--- src/rtl/johnson_pkg.sv ---
`default_nettype none
// =============================================================================
// Module  : johnson_pkg
// Brief   : Johnson ring helpers: phase<->ring mapping and legality check.
// Revision: 1.0
// =============================================================================
package johnson_pkg;

    // Helpers work on a fixed-width vector so any ring width up to this fits.
    localparam int MAX_W = 32;

    typedef enum logic {
        DIR_DOWN = 1'b0,
        DIR_UP   = 1'b1
    } dir_e;

    function automatic logic [MAX_W-1:0] phase_to_ring(input int k, input int w);
        logic [MAX_W-1:0] r;
        r = '0;
        for (int i = 0; i < MAX_W; i++) begin
            if (i < w) begin
                if (k < w) r[i] = (i < k);
                else       r[i] = (i >= k - w);
            end
        end
        return r;
    endfunction

    function automatic int ring_to_phase(input logic [MAX_W-1:0] q, input int w);
        int ones;
        ones = 0;
        for (int i = 0; i < MAX_W; i++) begin
            if (i < w && q[i]) ones++;
        end
        return q[w-1] ? (2 * w - ones) : ones;
    endfunction

    function automatic logic ring_is_legal(input logic [MAX_W-1:0] q, input int w);
        int   ones;
        logic lsb_ok;
        logic msb_ok;
        ones   = 0;
        lsb_ok = 1'b1;
        msb_ok = 1'b1;
        for (int i = 0; i < MAX_W; i++) begin
            if (i < w && q[i]) ones++;
        end
        for (int i = 0; i < MAX_W; i++) begin
            if (i < w) begin
                if (q[i] != (i < ones))      lsb_ok = 1'b0;
                if (q[i] != (i >= w - ones)) msb_ok = 1'b0;
            end
        end
        return lsb_ok | msb_ok;
    endfunction

    function automatic logic phase_in_range(input int k, input int w);
        return (k >= 0) && (k < 2 * w);
    endfunction

endpackage
`default_nettype wire

--- src/rtl/johnson_counter_param_decode.sv ---
`default_nettype none
// =============================================================================
// Module  : johnson_decode
// Brief   : Combinational ring decode: binary phase index and legality flag.
// Revision: 1.0
// =============================================================================
module johnson_decode
    import johnson_pkg::*;
#(
    parameter  int WIDTH = 4,
    localparam int IDXW  = $clog2(2 * WIDTH)
) (
    input  logic [WIDTH-1:0] q,
    output logic [IDXW-1:0]  idx,
    output logic             legal
);

    logic [MAX_W-1:0] w_q_ext;

    assign w_q_ext = MAX_W'(q);
    assign idx     = IDXW'(ring_to_phase(w_q_ext, WIDTH));
    assign legal   = ring_is_legal(w_q_ext, WIDTH);

endmodule
`default_nettype wire

--- src/rtl/johnson_counter_param.sv ---
`default_nettype none
// =============================================================================
// Module  : johnson_counter_param
// Brief   : Up/down Johnson counter with phase load, wrap pulse, error recovery.
// Revision: 1.0
// =============================================================================
module johnson_counter_param
    import johnson_pkg::*;
#(
    parameter  int WIDTH = 4,
    localparam int IDXW  = $clog2(2 * WIDTH)
) (
    input  logic             clk,
    input  logic             reset,
    input  logic             en,
    input  logic             dir,
    input  logic             load,
    input  logic [IDXW-1:0]  load_idx,
    output logic [WIDTH-1:0] q,
    output logic [IDXW-1:0]  idx,
    output logic             wrap,
    output logic             err
);

    localparam logic [WIDTH-1:0] c_ring_zero = '0;
    localparam logic [WIDTH-1:0] c_ring_last = {1'b1, {(WIDTH-1){1'b0}}};

    logic [WIDTH-1:0] r_q;
    logic             r_wrap;
    logic             r_err;

    logic [WIDTH-1:0] w_q_next;
    logic [WIDTH-1:0] w_q_up;
    logic [WIDTH-1:0] w_q_dn;
    logic [WIDTH-1:0] w_load_ring;
    logic             w_load_ok;
    logic             w_legal;
    logic             w_wrap_next;
    logic             w_err_next;
    dir_e             w_dir;

    johnson_decode #(.WIDTH(WIDTH)) u_decode (
        .q     (r_q),
        .idx   (idx),
        .legal (w_legal)
    );

    assign w_dir       = dir_e'(dir);
    assign w_q_up      = {r_q[WIDTH-2:0], ~r_q[WIDTH-1]};
    assign w_q_dn      = {~r_q[0], r_q[WIDTH-1:1]};
    assign w_load_ok   = phase_in_range(int'(load_idx), WIDTH);
    assign w_load_ring = WIDTH'(phase_to_ring(int'(load_idx), WIDTH));

    // Load beats correction beats stepping; wrap only ever comes from a step.
    always_comb begin
        w_q_next    = r_q;
        w_wrap_next = 1'b0;
        w_err_next  = 1'b0;
        if (load) begin
            if (w_load_ok) w_q_next   = w_load_ring;
            else           w_err_next = 1'b1;
        end else if (!w_legal) begin
            w_q_next   = '0;
            w_err_next = 1'b1;
        end else if (en) begin
            if (w_dir == DIR_UP) begin
                w_q_next    = w_q_up;
                w_wrap_next = (r_q == c_ring_last);
            end else begin
                w_q_next    = w_q_dn;
                w_wrap_next = (r_q == c_ring_zero);
            end
        end
    end

    always_ff @(posedge clk or posedge reset) begin
        if (reset) begin
            r_q    <= '0;
            r_wrap <= 1'b0;
            r_err  <= 1'b0;
        end else begin
            r_q    <= w_q_next;
            r_wrap <= w_wrap_next;
            r_err  <= w_err_next;
        end
    end

    assign q    = r_q;
    assign wrap = r_wrap;
    assign err  = r_err;

endmodule
`default_nettype wire

--- config.mk ---
export PLATFORM = asap7
export DESIGN_NAME = johnson_counter_param
export DESIGN_NICKNAME = d
export VERILOG_FILES = /design/src/rtl/johnson_pkg.sv /design/src/rtl/johnson_counter_param_decode.sv /design/src/rtl/johnson_counter_param.sv
export SDC_FILE = /design/constraint.sdc
export NUM_CORES = 1
export LEC_CHECK = 0
export BUFFER_PORTS_ARGS = -buffer_cell BUFx4_ASAP7_75t_R
export CAP_MARGIN = 20
export CORE_AREA = 1 1 5.9 6.1
export CORNER = BC
export CTS_CLUSTER_SIZE = 8
export DETAILED_ROUTE_END_ITERATION = 10
export DIE_AREA = 0 0 6.9 7.1
export SLEW_MARGIN = 20
export SYNTH_ARGS = -nofsm -noshare
export SYNTH_HDL_FRONTEND = slang
export SYNTH_SLANG_ARGS = --single-unit
export TNS_END_PERCENT = 30
--- constraint.sdc ---
# times in ps, capacitances in fF
create_clock -name clk -period 380 [get_ports clk]
set_input_delay 19 -clock clk [delete_from_list [all_inputs] [get_ports clk]]
set_output_delay 19 -clock clk [all_outputs]
set_load 1 [all_outputs]
=== Yosys cells after proc, flatten, opt, wreduce, memory -nomap -nowiden ===
Cells that the tools add are included.

* Register bits: 6
* Bits of input ports: 8
* Output and inout bits: 9
* Word-level logic and storage cells: 67

* $add $sub $neg: 6
* Order comparisons: 17
* Eq/ne operators: 10
* Multiplexer cells: 27
* Bitwise gates (word level): 3
* Reductions and logical operators: 1

{| class="wikitable"
|+ Operators with widths
! cell !! count
|-
| 32-bit by 2-bit adder with 32-bit output (second input constant) || 3
|-
| 32-bit two-way mux || 3
|-
| 3-bit by 32-bit >= comparator with 1-bit output (first input constant) || 2
|-
| 3-bit by 32-bit less-than comparator with 1-bit output (first input constant) || 2
|-
| 1-bit by 32-bit >= comparator with 1-bit output (first input constant) || 1
|-
| 2-bit by 32-bit >= comparator with 1-bit output (first input constant) || 1
|-
| 1-bit by 32-bit less-than comparator with 1-bit output (first input constant) || 1
|-
| 2-bit by 32-bit less-than comparator with 1-bit output (first input constant) || 1
|-
| 4-bit by 32-bit subtractor with 32-bit output (first input constant) || 1
|-
| 1-bit two-way mux || 19
|-
| 4-bit two-way mux || 4
|-
| 3-bit by 4-bit >= comparator with 1-bit output (first input constant) || 2
|-
| 1-bit inequality test || 8
|-
| 1-bit by 3-bit less-than comparator with 1-bit output (first input constant) || 2
|-
| 2-bit by 3-bit less-than comparator with 1-bit output (first input constant) || 2
|-
| 4-bit == test (second input constant) || 1
|-
| 1-bit by 4-bit >= comparator with 1-bit output (first input constant) || 1
|-
| 2-bit by 4-bit >= comparator with 1-bit output (first input constant) || 1
|-
| 4-bit logical NOT || 1
|-
| 3-bit by 3-bit subtractor with 4-bit output (second input constant) || 1
|-
| 3-bit less-than comparator (second input constant) || 1
|-
| 3-bit two-way mux || 1
|-
| 3-bit inequality test (second input constant) || 1
|-
| 1-bit by 3-bit subtractor with 3-bit output (first input constant) || 1
|-
| other kinds (2) || 3
|}

=== Longest topological paths before layout ===
Gate-level depths: netlist of run 1.

* Depth after elaboration: 17
* Depth in mapped cells: 5
* Mapped depth without buffers: 4

=== Cells and area by module ===
A second synthesis of run 1 with hierarchy kept.

* Cell total of the unflattened synthesis: 58
* Area total of the unflattened synthesis: 7.421 sq um

{| class="wikitable"
|+ Modules (own cells, without submodules)
! module !! instances !! cells each !! area each (sq um) !! seq. area each (sq um)
|-
| johnson_counter_param || 1 || 46 || 5.919 || 2.274
|-
| johnson_decode || 1 || 12 || 1.502 || 0.000
|}

=== Worst setup path after synthesis of run 1 ===
No wires, ideal clock.

* Path kind: reg-to-reg
* From: register r_q[3] (netlist: q[3])
* To: register r_q[0] (netlist: q[0])
* Library setup time: 5.9 ps
* Arrival: 142.8 ps
* Required time: 374.1 ps
* Setup slack: 231.2 ps
* Stages on the path, launching flop included: 6
* Buffers on the path: 1
* Period minus slack after synthesis: 148.8 ps
* Cell sequence: DFFASRHQNx1 -> BUFx3 -> AND2x2 -> AO21x1 -> OR3x1 -> OA211x2

* Word-level cells in the longest chain between the ends: 11
* Elaborated cells on any way between the ends: 33
* Classes of those cells: add/sub: 1; order compare: 8; eq/ne: 9; mux: 13; bitwise: 2

{| class="wikitable"
|+ RTL lines
! item !! RTL line !! source
|-
| start: declaration || johnson_counter_param.sv:28 || <nowiki>logic [WIDTH-1:0] r_q;</nowiki>
|-
| start signal: assignment || johnson_counter_param.sv:82 || <nowiki>r_q <= w_q_next;</nowiki>
|-
| 32-bit two-way mux || johnson_pkg.sv:46 || <nowiki>if (i < w && q[i]) ones++;</nowiki>
|-
| 4-bit by 32-bit subtractor with 32-bit output || johnson_pkg.sv:51 || <nowiki>if (q[i] != (i >= w - ones)) msb_ok = 1'b0;</nowiki>
|-
| 1-bit by 32-bit >= comparator with 1-bit output || johnson_pkg.sv:51 ||
|-
| 1-bit inequality test || johnson_pkg.sv:51 ||
|-
| 1-bit two-way mux (4 in a row) || johnson_pkg.sv:51 ||
|-
| 1-bit OR || johnson_pkg.sv:54 || <nowiki>return lsb_ok | msb_ok;</nowiki>
|-
| 4-bit two-way mux || johnson_counter_param.sv:62 || <nowiki>end else if (!w_legal) begin</nowiki>
|-
| 4-bit two-way mux || johnson_counter_param.sv:59 || <nowiki>if (load) begin</nowiki>
|}

Several ways; a longest one is shown, not always the timed one. The select of a mux whose other input is x is not followed.
A chain may end at the register's enable or synchronous reset.

=== Worst setup path in the final report of run 1 ===
* From: register r_q[2] (netlist: q[2])
* To: output idx[0]

* Word-level cells in the longest chain between the ends: 5

{| class="wikitable"
|+ RTL lines
! item !! RTL line !! source
|-
| 32-bit two-way mux (*) || - ||
|-
| 32-bit by 2-bit adder with 32-bit output || - ||
|-
| 32-bit two-way mux (*) || - ||
|-
| 1-bit by 3-bit subtractor with 3-bit output || johnson_pkg.sv:35 || <nowiki>return q[w-1] ? (2 * w - ones) : ones;</nowiki>
|-
| 3-bit two-way mux (*) || johnson_pkg.sv:35 ||
|-
| end: declaration || johnson_counter_param.sv:20 || <nowiki>output logic [IDXW-1:0] idx,</nowiki>
|}

Every way passes the cells marked *; elsewhere a longest branch is shown, timed or not.

==> flow_metrics.env, run 1 <==
export IMPL_clock_root_buffer="BUFx2"
export IMPL_clock_sinks=6
export IMPL_drv_slew=0
export IMPL_cts_path_max_buffers=2
export IMPL_initial_core_util=0.388
export IMPL_nets=101
export IMPL_coreArea_sq_um=23.6
export IMPL_cts_buffers=3
export IMPL_tightest_slew_ps=75.1
export IMPL_hold_viol=0
export IMPL_synth_top_area_share=0.248
export IMPL_path_clk_slew_ps=9
export IMPL_yosys_area_top_type="DFFASRHQNx1"
export IMPL_drive_gt1_frac=0.473
export IMPL_grt_first_pass_wirelength_um=271
export IMPL_yosys_register_bits=6
export IMPL_cp_end_kind="output pin"
export IMPL_cts_setup_buffers=0
export IMPL_status="finished clean"
export IMPL_critPathLaunchType="register"
export IMPL_final_util=0.491
export IMPL_netlist_top_cells_area="DFFASRHQNx1, XNOR2x2, OA211x2"
export IMPL_arrival_ps=178
export IMPL_ios=17
export IMPL_die_area_sq_um=49.0
export IMPL_diodes=0
export IMPL_grt_setup_unrepaired="false"
export IMPL_yosys_warnings=1
export IMPL_setup_viol=0
export IMPL_ys_seq_area_frac=0.248
export IMPL_dr_pass1_iters=2
export IMPL_gp_congestion=0.464
export IMPL_fp_dieH_um=7.10
export IMPL_peakVddDrop_uv=5190
export IMPL_via_per_inst=5.60
export IMPL_wirelength_m2_um=60
export IMPL_fin_crit_ps=197
export IMPL_area_growth_pct=26.4
export IMPL_drc=0
export IMPL_dr_total_vias=711
export IMPL_cp_max_fo=10
export IMPL_m4_length_um=14
export IMPL_h_tree_depth=1
export IMPL_routed_wl_um=164
export IMPL_portBuffers=16
export IMPL_final_setup_tns_ps=0
export IMPL_hold_path_class="primary input to async pin"
export IMPL_synth_distinct_cells=29
export IMPL_netlist_area_sq_um=9.17
export IMPL_drtIter0Drc=17
export IMPL_grt_max_degree=13
export IMPL_cts_tree="done"
export IMPL_dieWidth_um=6.90
export IMPL_dr_wl_m3_um=82
export IMPL_skew_ps=1.03
export IMPL_grt_pass1_vias=663
export IMPL_powerDensity_nw_per_um2=20300
export IMPL_synth_cells=74
export IMPL_clock_latency_ps=26
export IMPL_hpwl_um=133
export IMPL_worstSetupPathType="register to output pin"
export IMPL_maxCapViolCount=0
export IMPL_crit_required_ps=361
export IMPL_power_leakage_nw=6.51
export IMPL_holdBufCountCts=0
export IMPL_rows=18
export IMPL_cts_resized=0
export IMPL_avgSynthCellArea_sq_um=0.124
export IMPL_min_period_over_period=0.518
export IMPL_max_freq_ghz=5.08
export IMPL_grt_use_total=0.0431
export IMPL_grt_overflow_total=0
export IMPL_avgRoutedWirePerCell_um=1.29
export IMPL_slew_headroom=0.765
export IMPL_ant_nets=0
## sequential cells by signal, summed over array words and instances (netlist names)
| signal | cells |
|---|---|
| q | 4 |
| err | 1 |
| wrap | 1 |
## cell usage after synthesis
| cell | number |
|---|---|
| AO221x1 | 1 |
| AND2x4 | 1 |
| AOI21x1 | 2 |
| XOR2x2 | 3 |
| TIEHIx1 | 1 |
| AND5x1 | 3 |
| AND2x2 | 4 |
| AND4x1 | 2 |
| AOI211x1 | 1 |
| AO21x1 | 2 |
| NAND2x1 | 6 |
| OAI21x1 | 1 |
| AND3x1 | 3 |
| XNOR2x2 | 4 |
| OA211x2 | 5 |
| AO32x1 | 1 |
| INVx2 | 3 |
| OA21x2 | 1 |
| INVx1 | 6 |
| NAND3x1 | 1 |
| MAJx2 | 1 |
| DFFASRHQNx1 | 6 |
| BUFx6f | 1 |
| BUFx4f | 2 |
| BUFx3 | 2 |
| BUFx2 | 2 |
| OR3x1 | 3 |
| AO21x2 | 2 |
| NOR2x1 | 4 |
## final timing paths
check | from | endpoint | slack [ps] | cells past startpoint
worst max-delay path | q[2]$_DFFE_PP0P_ | idx[0] | 183 | 3
worst min-delay path | reset | err$_DFF_PP0_ | 4 | 2
worst max register to register | q[3]$_DFFE_PP0P_ | q[1]$_DFFE_PP0P_ | 196 | 4
worst min register to register | q[1]$_DFFE_PP0P_ | err$_DFF_PP0_ | 69 | 1
max in group asynchronous | reset | wrap$_DFF_PP0_ | 367 | 2
min in group clk | load | err$_DFF_PP0_ | 9 | 2
## cell type report
type / count / area [sq um]
fillers: 133 / 12.0
multi-input cells: 51 / 5.72
flip-flops and latches: 6 / 2.27
repair buffers: 16 / 1.63
well taps: 36 / 1.05
inverters: 9 / 0.437
tie cells: 6 / 0.262
clock buffers: 3 / 0.219
## critical path: stages, from the launching register on
cell and delay, ps:
DFFASRHQNx1 69, XOR2x2 38, XNOR2x2 24, BUFx4 18
## stage by stage
step | instances | power (mW) | setup WS [ps] | hold slack, ps | cell area, sq um
detailed placement | 124 | 0.218 | 199 | 33.3 | 11.4
global placement | 124 | 0.217 | 201 | 33.2 | 11.4
floorplan | 79 | 0.179 | 231 | 16.6 | 9.39
finish | 127 | 0.235 | 183 | 3.60 | 11.6
CTS | 127 | 0.236 | 184 | 3.82 | 11.6
global route | 127 | 0.243 | 179 | 3.75 | 11.6
## power breakdown
group | switching (mW) | internal [mW] | total [mW]
clock network | 0.00820 | 0.0105 | 0.0187
registers | 0.0273 | 0.0349 | 0.0621
logic | 0.0519 | 0.102 | 0.154
total | 0.0874 | 0.147 | 0.235
## cell usage in the layout (no fill, tap or decap)
cell type / instances
BUFx4: 16
INVx1: 6
NAND2x1: 6
DFFASRHQNx1: 6
TIEHIx1: 6
OA211x2: 5
NOR2x1: 4
AND2x2: 4
XNOR2x2: 4
INVx2: 3
XOR2x2: 3
OR3x1: 3
AND3x1: 3
AND5x1: 3
BUFx2: 3
AO21x2: 2
AO21x1: 2
AND4x1: 2
AOI21x1: 2
AND2x4: 1
NAND3x1: 1
AO32x1: 1
OA21x2: 1
OAI21x1: 1
AO221x1: 1
MAJx2: 1
AOI211x1: 1
## metal layers
metal	global-route usage	up-vias	part of all wire
M6	0	0	0
M7	0	-	0
M3	0.0866	43	0.50
M1	-	280	-
M2	0.0874	373	0.37
M5	0.0167	0	0.037
M4	0.0200	15	0.085
## cells by family after synthesis
kind of cell / after synthesis / share of synthesized area
simple gates: 27 / 0.285
compound gates: 16 / 0.202
buf+inv: 16 / 0.124
xor+xnor: 7 / 0.122
flops: 6 / 0.248
fa+ha+maj: 1 / 0.0143
other cells: 1 / 0.00477
Note: power is estimated with default switching activity, not from simulation.
==> inputs of run 2 (changes only) <==
ABC_AREA = 1   (was not set)
clock period = 160 ps   (was 380 ps; I/O delays follow)
==> flow_metrics.env, run 2 <==
export IMPL_clock_sinks=6
export IMPL_yosys_register_bits=6
export IMPL_tightest_slew_ps=63.0
export IMPL_clock_root_buffer="BUFx2"
export IMPL_multi_input_area_sq_um=5.50
export IMPL_slew_headroom=0.803
export IMPL_hold_path_class="primary input to register"
export IMPL_max_freq_ghz=6.02
export IMPL_grt_setup_unrepaired="true"
export IMPL_drc=0
export IMPL_status="finished with violations"
export IMPL_fp_dieH_um=7.10
export IMPL_grt_first_pass_wirelength_um=294
export IMPL_die_area_sq_um=49.0
export IMPL_internal_power_uw=358
export IMPL_comb_power_share=0.766
export IMPL_layout_common_cells="BUFx4, NAND2x1, AOI21x1, BUFx3"
export IMPL_cts_buffers=3
export IMPL_grt_pass1_vias=707
export IMPL_min_delay_path_depth=2
export IMPL_setup_slack_ps=-6.02
export IMPL_dr_total_vias=678
export IMPL_avgSynthCellArea_sq_um=0.123
export IMPL_clkPwrFrac=0.072
export IMPL_via_per_inst=4.88
export IMPL_synthFlopType="DFFASRHQNx1"
export IMPL_drv_slew=0
export IMPL_grtUsagem2=0.0890
export IMPL_grt_overflow_total=0
export IMPL_yosys_warnings=1
export IMPL_netSwitchingPower_uw=248
export IMPL_drive_gt1_frac=0.427
export IMPL_peakVddDrop_uv=14100
export IMPL_use_m4=0.0159
export IMPL_drtIter0Drc=10
export IMPL_synth_top_area_share=0.253
export IMPL_yosys_top_cells_count="NAND2x1, AOI21x1, INVx1, OAI21x1, NOR2x1"
export IMPL_fin_crit_ps=166
export IMPL_power_uw=606
export IMPL_min_period_over_period=1.04
export IMPL_netlist_area_sq_um=8.98
export IMPL_final_util=0.538
export IMPL_arrival_ps=158
export IMPL_cts_tree="done"
export IMPL_violations="negative setup slack"
export IMPL_area_growth_pct=41.4
export IMPL_routed_wl_um=157
export IMPL_diodes=0
export IMPL_h_tree_depth=1
export IMPL_nets=113
export IMPL_worstSetupPathType="register to output pin"
export IMPL_dr_pass1_iters=2
export IMPL_setup_viol=2
export IMPL_critPathLaunchType="register"
export IMPL_maxCapViolCount=0
export IMPL_path_clk_slew_ps=9
export IMPL_ys_seq_area_frac=0.253
export IMPL_avgRoutedWirePerCell_um=1.13
export IMPL_coreArea_sq_um=23.6
export IMPL_crit_required_ps=152
export IMPL_clock_latency_ps=26
export IMPL_rows=18
export IMPL_skew_ps=1.03
export IMPL_ff_latch_area_sq_um=2.27
export IMPL_gp_congestion=0.471
export IMPL_dieWidth_um=6.90
export IMPL_r2r_cells=7
export IMPL_grt_max_degree=10
export IMPL_powerDensity_nw_per_um2=47700
export IMPL_synth_cells=73
export IMPL_power_leakage_nw=7.03
export IMPL_grt_busiest_layer="M3"
export IMPL_seqPwrFrac=0.162
export IMPL_yosys_area_top_type="DFFASRHQNx1"
export IMPL_grt_use_m3=0.0971
export IMPL_ant_nets=0
export IMPL_ios=17
export IMPL_grt_use_total=0.0465
export IMPL_cts_path_max_buffers=2
export IMPL_largest_reg_flops=4
export IMPL_p_sw_frac=0.409
export IMPL_hold_viol=0
export IMPL_hpwl_um=137
export IMPL_cp_max_fo=4
export IMPL_cp_end_kind="output pin"
export IMPL_final_common_cell="BUFx4"
export IMPL_portBuffers=16
export IMPL_netlist_top_cells_area="DFFASRHQNx1, AOI21x1, NAND2x1"
export IMPL_num_fill_cells=143
export IMPL_async_reset_ff_frac=1.00
export IMPL_synth_distinct_cells=21
export IMPL_initial_core_util=0.380
export IMPL_synth_most_common_cell="NAND2x1"
run 2: power groups by stage:
stage                     logic (mW)  registers (mW)  clock network [mW]
after floorplan                0.299           0.102                   0
after global placement         0.421           0.102                   0
after detailed placement       0.420           0.102                   0
after CTS                      0.468          0.0987              0.0443
after global routing           0.486          0.0998              0.0468
final                          0.464          0.0981              0.0439
run 2: critical path, stage by stage, from the launching register on:
cell and delay, ps:
DFFASRHQNx1 50, BUFx3 21, MAJx2 21, XOR2x2 23, BUFx4 17
run 2: kinds of logic (layout without fill, tap and decap cells):
family	count (synthesis)	count (layout)	synth area share
xor gates and xnor gates	3	3	0.0536
and+or+nand+nor	27	27	0.278
DFF	6	6	0.253
AOI/OAI and AO/OA	19	19	0.260
other	1	6	0.00487
adders and majority gates	1	1	0.0146
buffers and inverters	16	41	0.136
run 2: worst paths after layout:
path,slack [ps],end,start
hold / removal,0.8,err$_DFF_PP0_,load
min in group asynchronous,4,q[0]$_DFFE_PP0P_,reset
hold reg to reg,66,q[2]$_DFFE_PP0P_,q[2]$_DFFE_PP0P_
setup reg to reg,0.2,q[0]$_DFFE_PP0P_,q[2]$_DFFE_PP0P_
max in group asynchronous,146,wrap$_DFF_PP0_,reset
setup / recovery,-6,idx[1],q[1]$_DFFE_PP0P_
run 2: metal layers:
layer  vias to the layer above  wire [um]
M5                           0          9
M1                         281          -
M3                          25         79
M7                           -          0
M4                          11         10
M2                         361         57
M6                           0          0
run 2: cell type report:
cell class | instances | share of cell area
multi-input cells | 50 | 0.433
repair buffers | 28 | 0.223
flip-flops and latches | 6 | 0.179
well taps | 36 | 0.0827
inverters | 10 | 0.0448
tie cells | 6 | 0.0207
clock buffers | 3 | 0.0172
run 2: what timing repair did:
item | CTS | global route
resized for setup | 3 | 0
setup buffers | 4 | 0
hold endpoints to repair | 6 | 0
setup endpoints to repair | 6 | 6
pin swaps | 3 | 1
hold buffers | 1 | 0
run 2: metrics by stage:
stage | cell area [sq um] | worst slack, ps | setup TNS [ps] | instances | hold slack [ps]
after floorplan | 9.26 | -2.04 | -8.16 | 78 | 5.62
after global placement | 12.0 | -0.216 | -0.341 | 131 | 22.3
after detailed placement | 12.0 | -3.18 | -11.6 | 131 | 22.3
after CTS | 12.7 | -6.61 | -15.0 | 139 | 0.473
after global routing | 12.7 | -10.4 | -45.2 | 139 | 0.300
final | 12.7 | -6.02 | -11.3 | 139 | 0.806
==> inputs of run 3 (changes only) <==
CAP_MARGIN = not set   (was 20)
SETUP_SLACK_MARGIN = 40.0   (was not set)
==> flow_metrics.env, run 3 (synthesis results as in run 2) <==
export IMPL_grt_use_total=0.0470
export IMPL_peakVddDrop_uv=14000
export IMPL_min_period_over_period=1.04
export IMPL_finalNonFillerCells=141
export IMPL_cts_tree="done"
export IMPL_num_fill_cells=143
export IMPL_fin_crit_ps=166
export IMPL_nets=115
export IMPL_hold_path_class="primary input to register"
export IMPL_reg2reg_slack_ps=0.6
export IMPL_placed_cells=131
export IMPL_drc=0
export IMPL_final_common_cell="BUFx4"
export IMPL_clock_latency_ps=26
export IMPL_dr_pass1_iters=2
export IMPL_grt_first_pass_wirelength_um=297
export IMPL_initial_core_util=0.380
export IMPL_largest_reg_flops=4
export IMPL_crit_required_ps=152
export IMPL_gp_congestion=0.471
export IMPL_rows=18
export IMPL_drtIter0Drc=8
export IMPL_portBuffers=16
export IMPL_multi_input_area_sq_um=5.55
export IMPL_via_per_inst=4.84
export IMPL_grt_max_degree=10
export IMPL_drive_gt1_frac=0.448
export IMPL_hold_viol=0
export IMPL_h_tree_depth=1
export IMPL_powerDensity_nw_per_um2=48800
export IMPL_grt_setup_unrepaired="true"
export IMPL_dr_total_vias=683
export IMPL_fp_dieH_um=7.10
export IMPL_clock_root_buffer="BUFx2"
export IMPL_grt_pass1_vias=714
export IMPL_grt_overflow_total=0
export IMPL_cts_buffers=3
export IMPL_routed_wl_um=157
export IMPL_slew_headroom=0.803
export IMPL_layout_common_cells="BUFx4, NAND2x1, BUFx3, AOI21x1"
export IMPL_status="finished with violations"
export IMPL_maxCapViolCount=0
export IMPL_coreArea_sq_um=23.6
export IMPL_max_freq_ghz=6.03
export IMPL_skew_ps=1.02
export IMPL_ant_nets=0
export IMPL_setup_viol=2
export IMPL_cp_end_kind="output pin"
export IMPL_cts_path_max_buffers=2
export IMPL_tightest_slew_ps=63.0
export IMPL_ios=17
export IMPL_power_uw=638
export IMPL_dieWidth_um=6.90
export IMPL_path_clk_slew_ps=9
export IMPL_diodes=0
export IMPL_critPathLaunchType="register"
export IMPL_violations="negative setup slack"
export IMPL_arrival_ps=158
export IMPL_avgRoutedWirePerCell_um=1.11
export IMPL_worstSetupPathType="register to output pin"
export IMPL_power_leakage_nw=7.39
export IMPL_drv_slew=0
export IMPL_area_growth_pct=45.6
export IMPL_die_area_sq_um=49.0
export IMPL_ff_latch_area_sq_um=2.27
export IMPL_cp_max_fo=4
export IMPL_setup_slack_ps=-5.74
export IMPL_clock_sinks=6
export IMPL_hpwl_um=137
run 3: area by class of cell:
cell class                 count  share of cell area
timing repair buffer          30               0.241
inverter                      10              0.0435
clock buffer                   3              0.0167
multi-input combinational     50               0.425
sequential                     6               0.174
tie                            6              0.0201
tap                           36              0.0803
run 3: path summary, 6_finish.rpt:
path	start	to	cells after the start
min	load	err$_DFF_PP0_	2
min in group asynchronous	reset	q[0]$_DFFE_PP0P_	3
max in group asynchronous	reset	wrap$_DFF_PP0_	3
max	q[0]$_DFFE_PP0P_	idx[0]	5
min reg2reg	q[3]$_DFFE_PP0P_	q[3]$_DFFE_PP0P_	4
max reg2reg	q[1]$_DFFE_PP0P_	q[0]$_DFFE_PP0P_	6
run 3: where the power goes:
part	internal [mW]	leakage [nW]	total (mW)	switching (mW)
combinational	0.276	6.60	0.496	0.221
clock	0.0248	0.130	0.0438	0.0190
sequential	0.0804	0.663	0.0983	0.0178
total	0.381	7.39	0.638	0.258
run 3: timing repair:
item | CTS | global route
endpoints found under the hold margin | 6 | 0
hold buffers | 1 | 0
setup buffers | 5 | 1
pin swaps | 10 | 7
setup endpoints to repair | 12 | 13
gates resized for setup | 9 | 1
run 3: stage by stage:
step | util | setup TNS [ps] | hold slack [ps] | setup slack [ps] | cell area (sq um)
6_report | 0.554 | -7.89 | 0.815 | -5.74 | 13.1
5_1_grt | 0.554 | -39.1 | 0.300 | -10.4 | 13.1
4_1_cts | 0.548 | -15.5 | 0.473 | -6.61 | 12.9
3_5_place_dp | 0.506 | -11.6 | 22.3 | -3.18 | 12.0
3_3_place_gp | 0.506 | -0.341 | 22.3 | -0.216 | 12.0
2_1_floorplan | - | -8.16 | 5.62 | -2.04 | 9.26
run 3: routing by layer:
layer	vias to the layer above	global-route usage	routed length, um
M1	285	-	-
M2	358	0.0890	55
M3	29	0.0990	80
M4	11	0.0159	12
M5	0	0.0255	9
M6	0	0	0
M7	-	0	0
run 3: worst max-delay path, stage by stage (launching register included):
cell	delay, ps
DFFASRHQNx1	51
AND2x2	23
BUFx3	14
NOR2x1	7
XOR2x2	25
BUFx6f	11
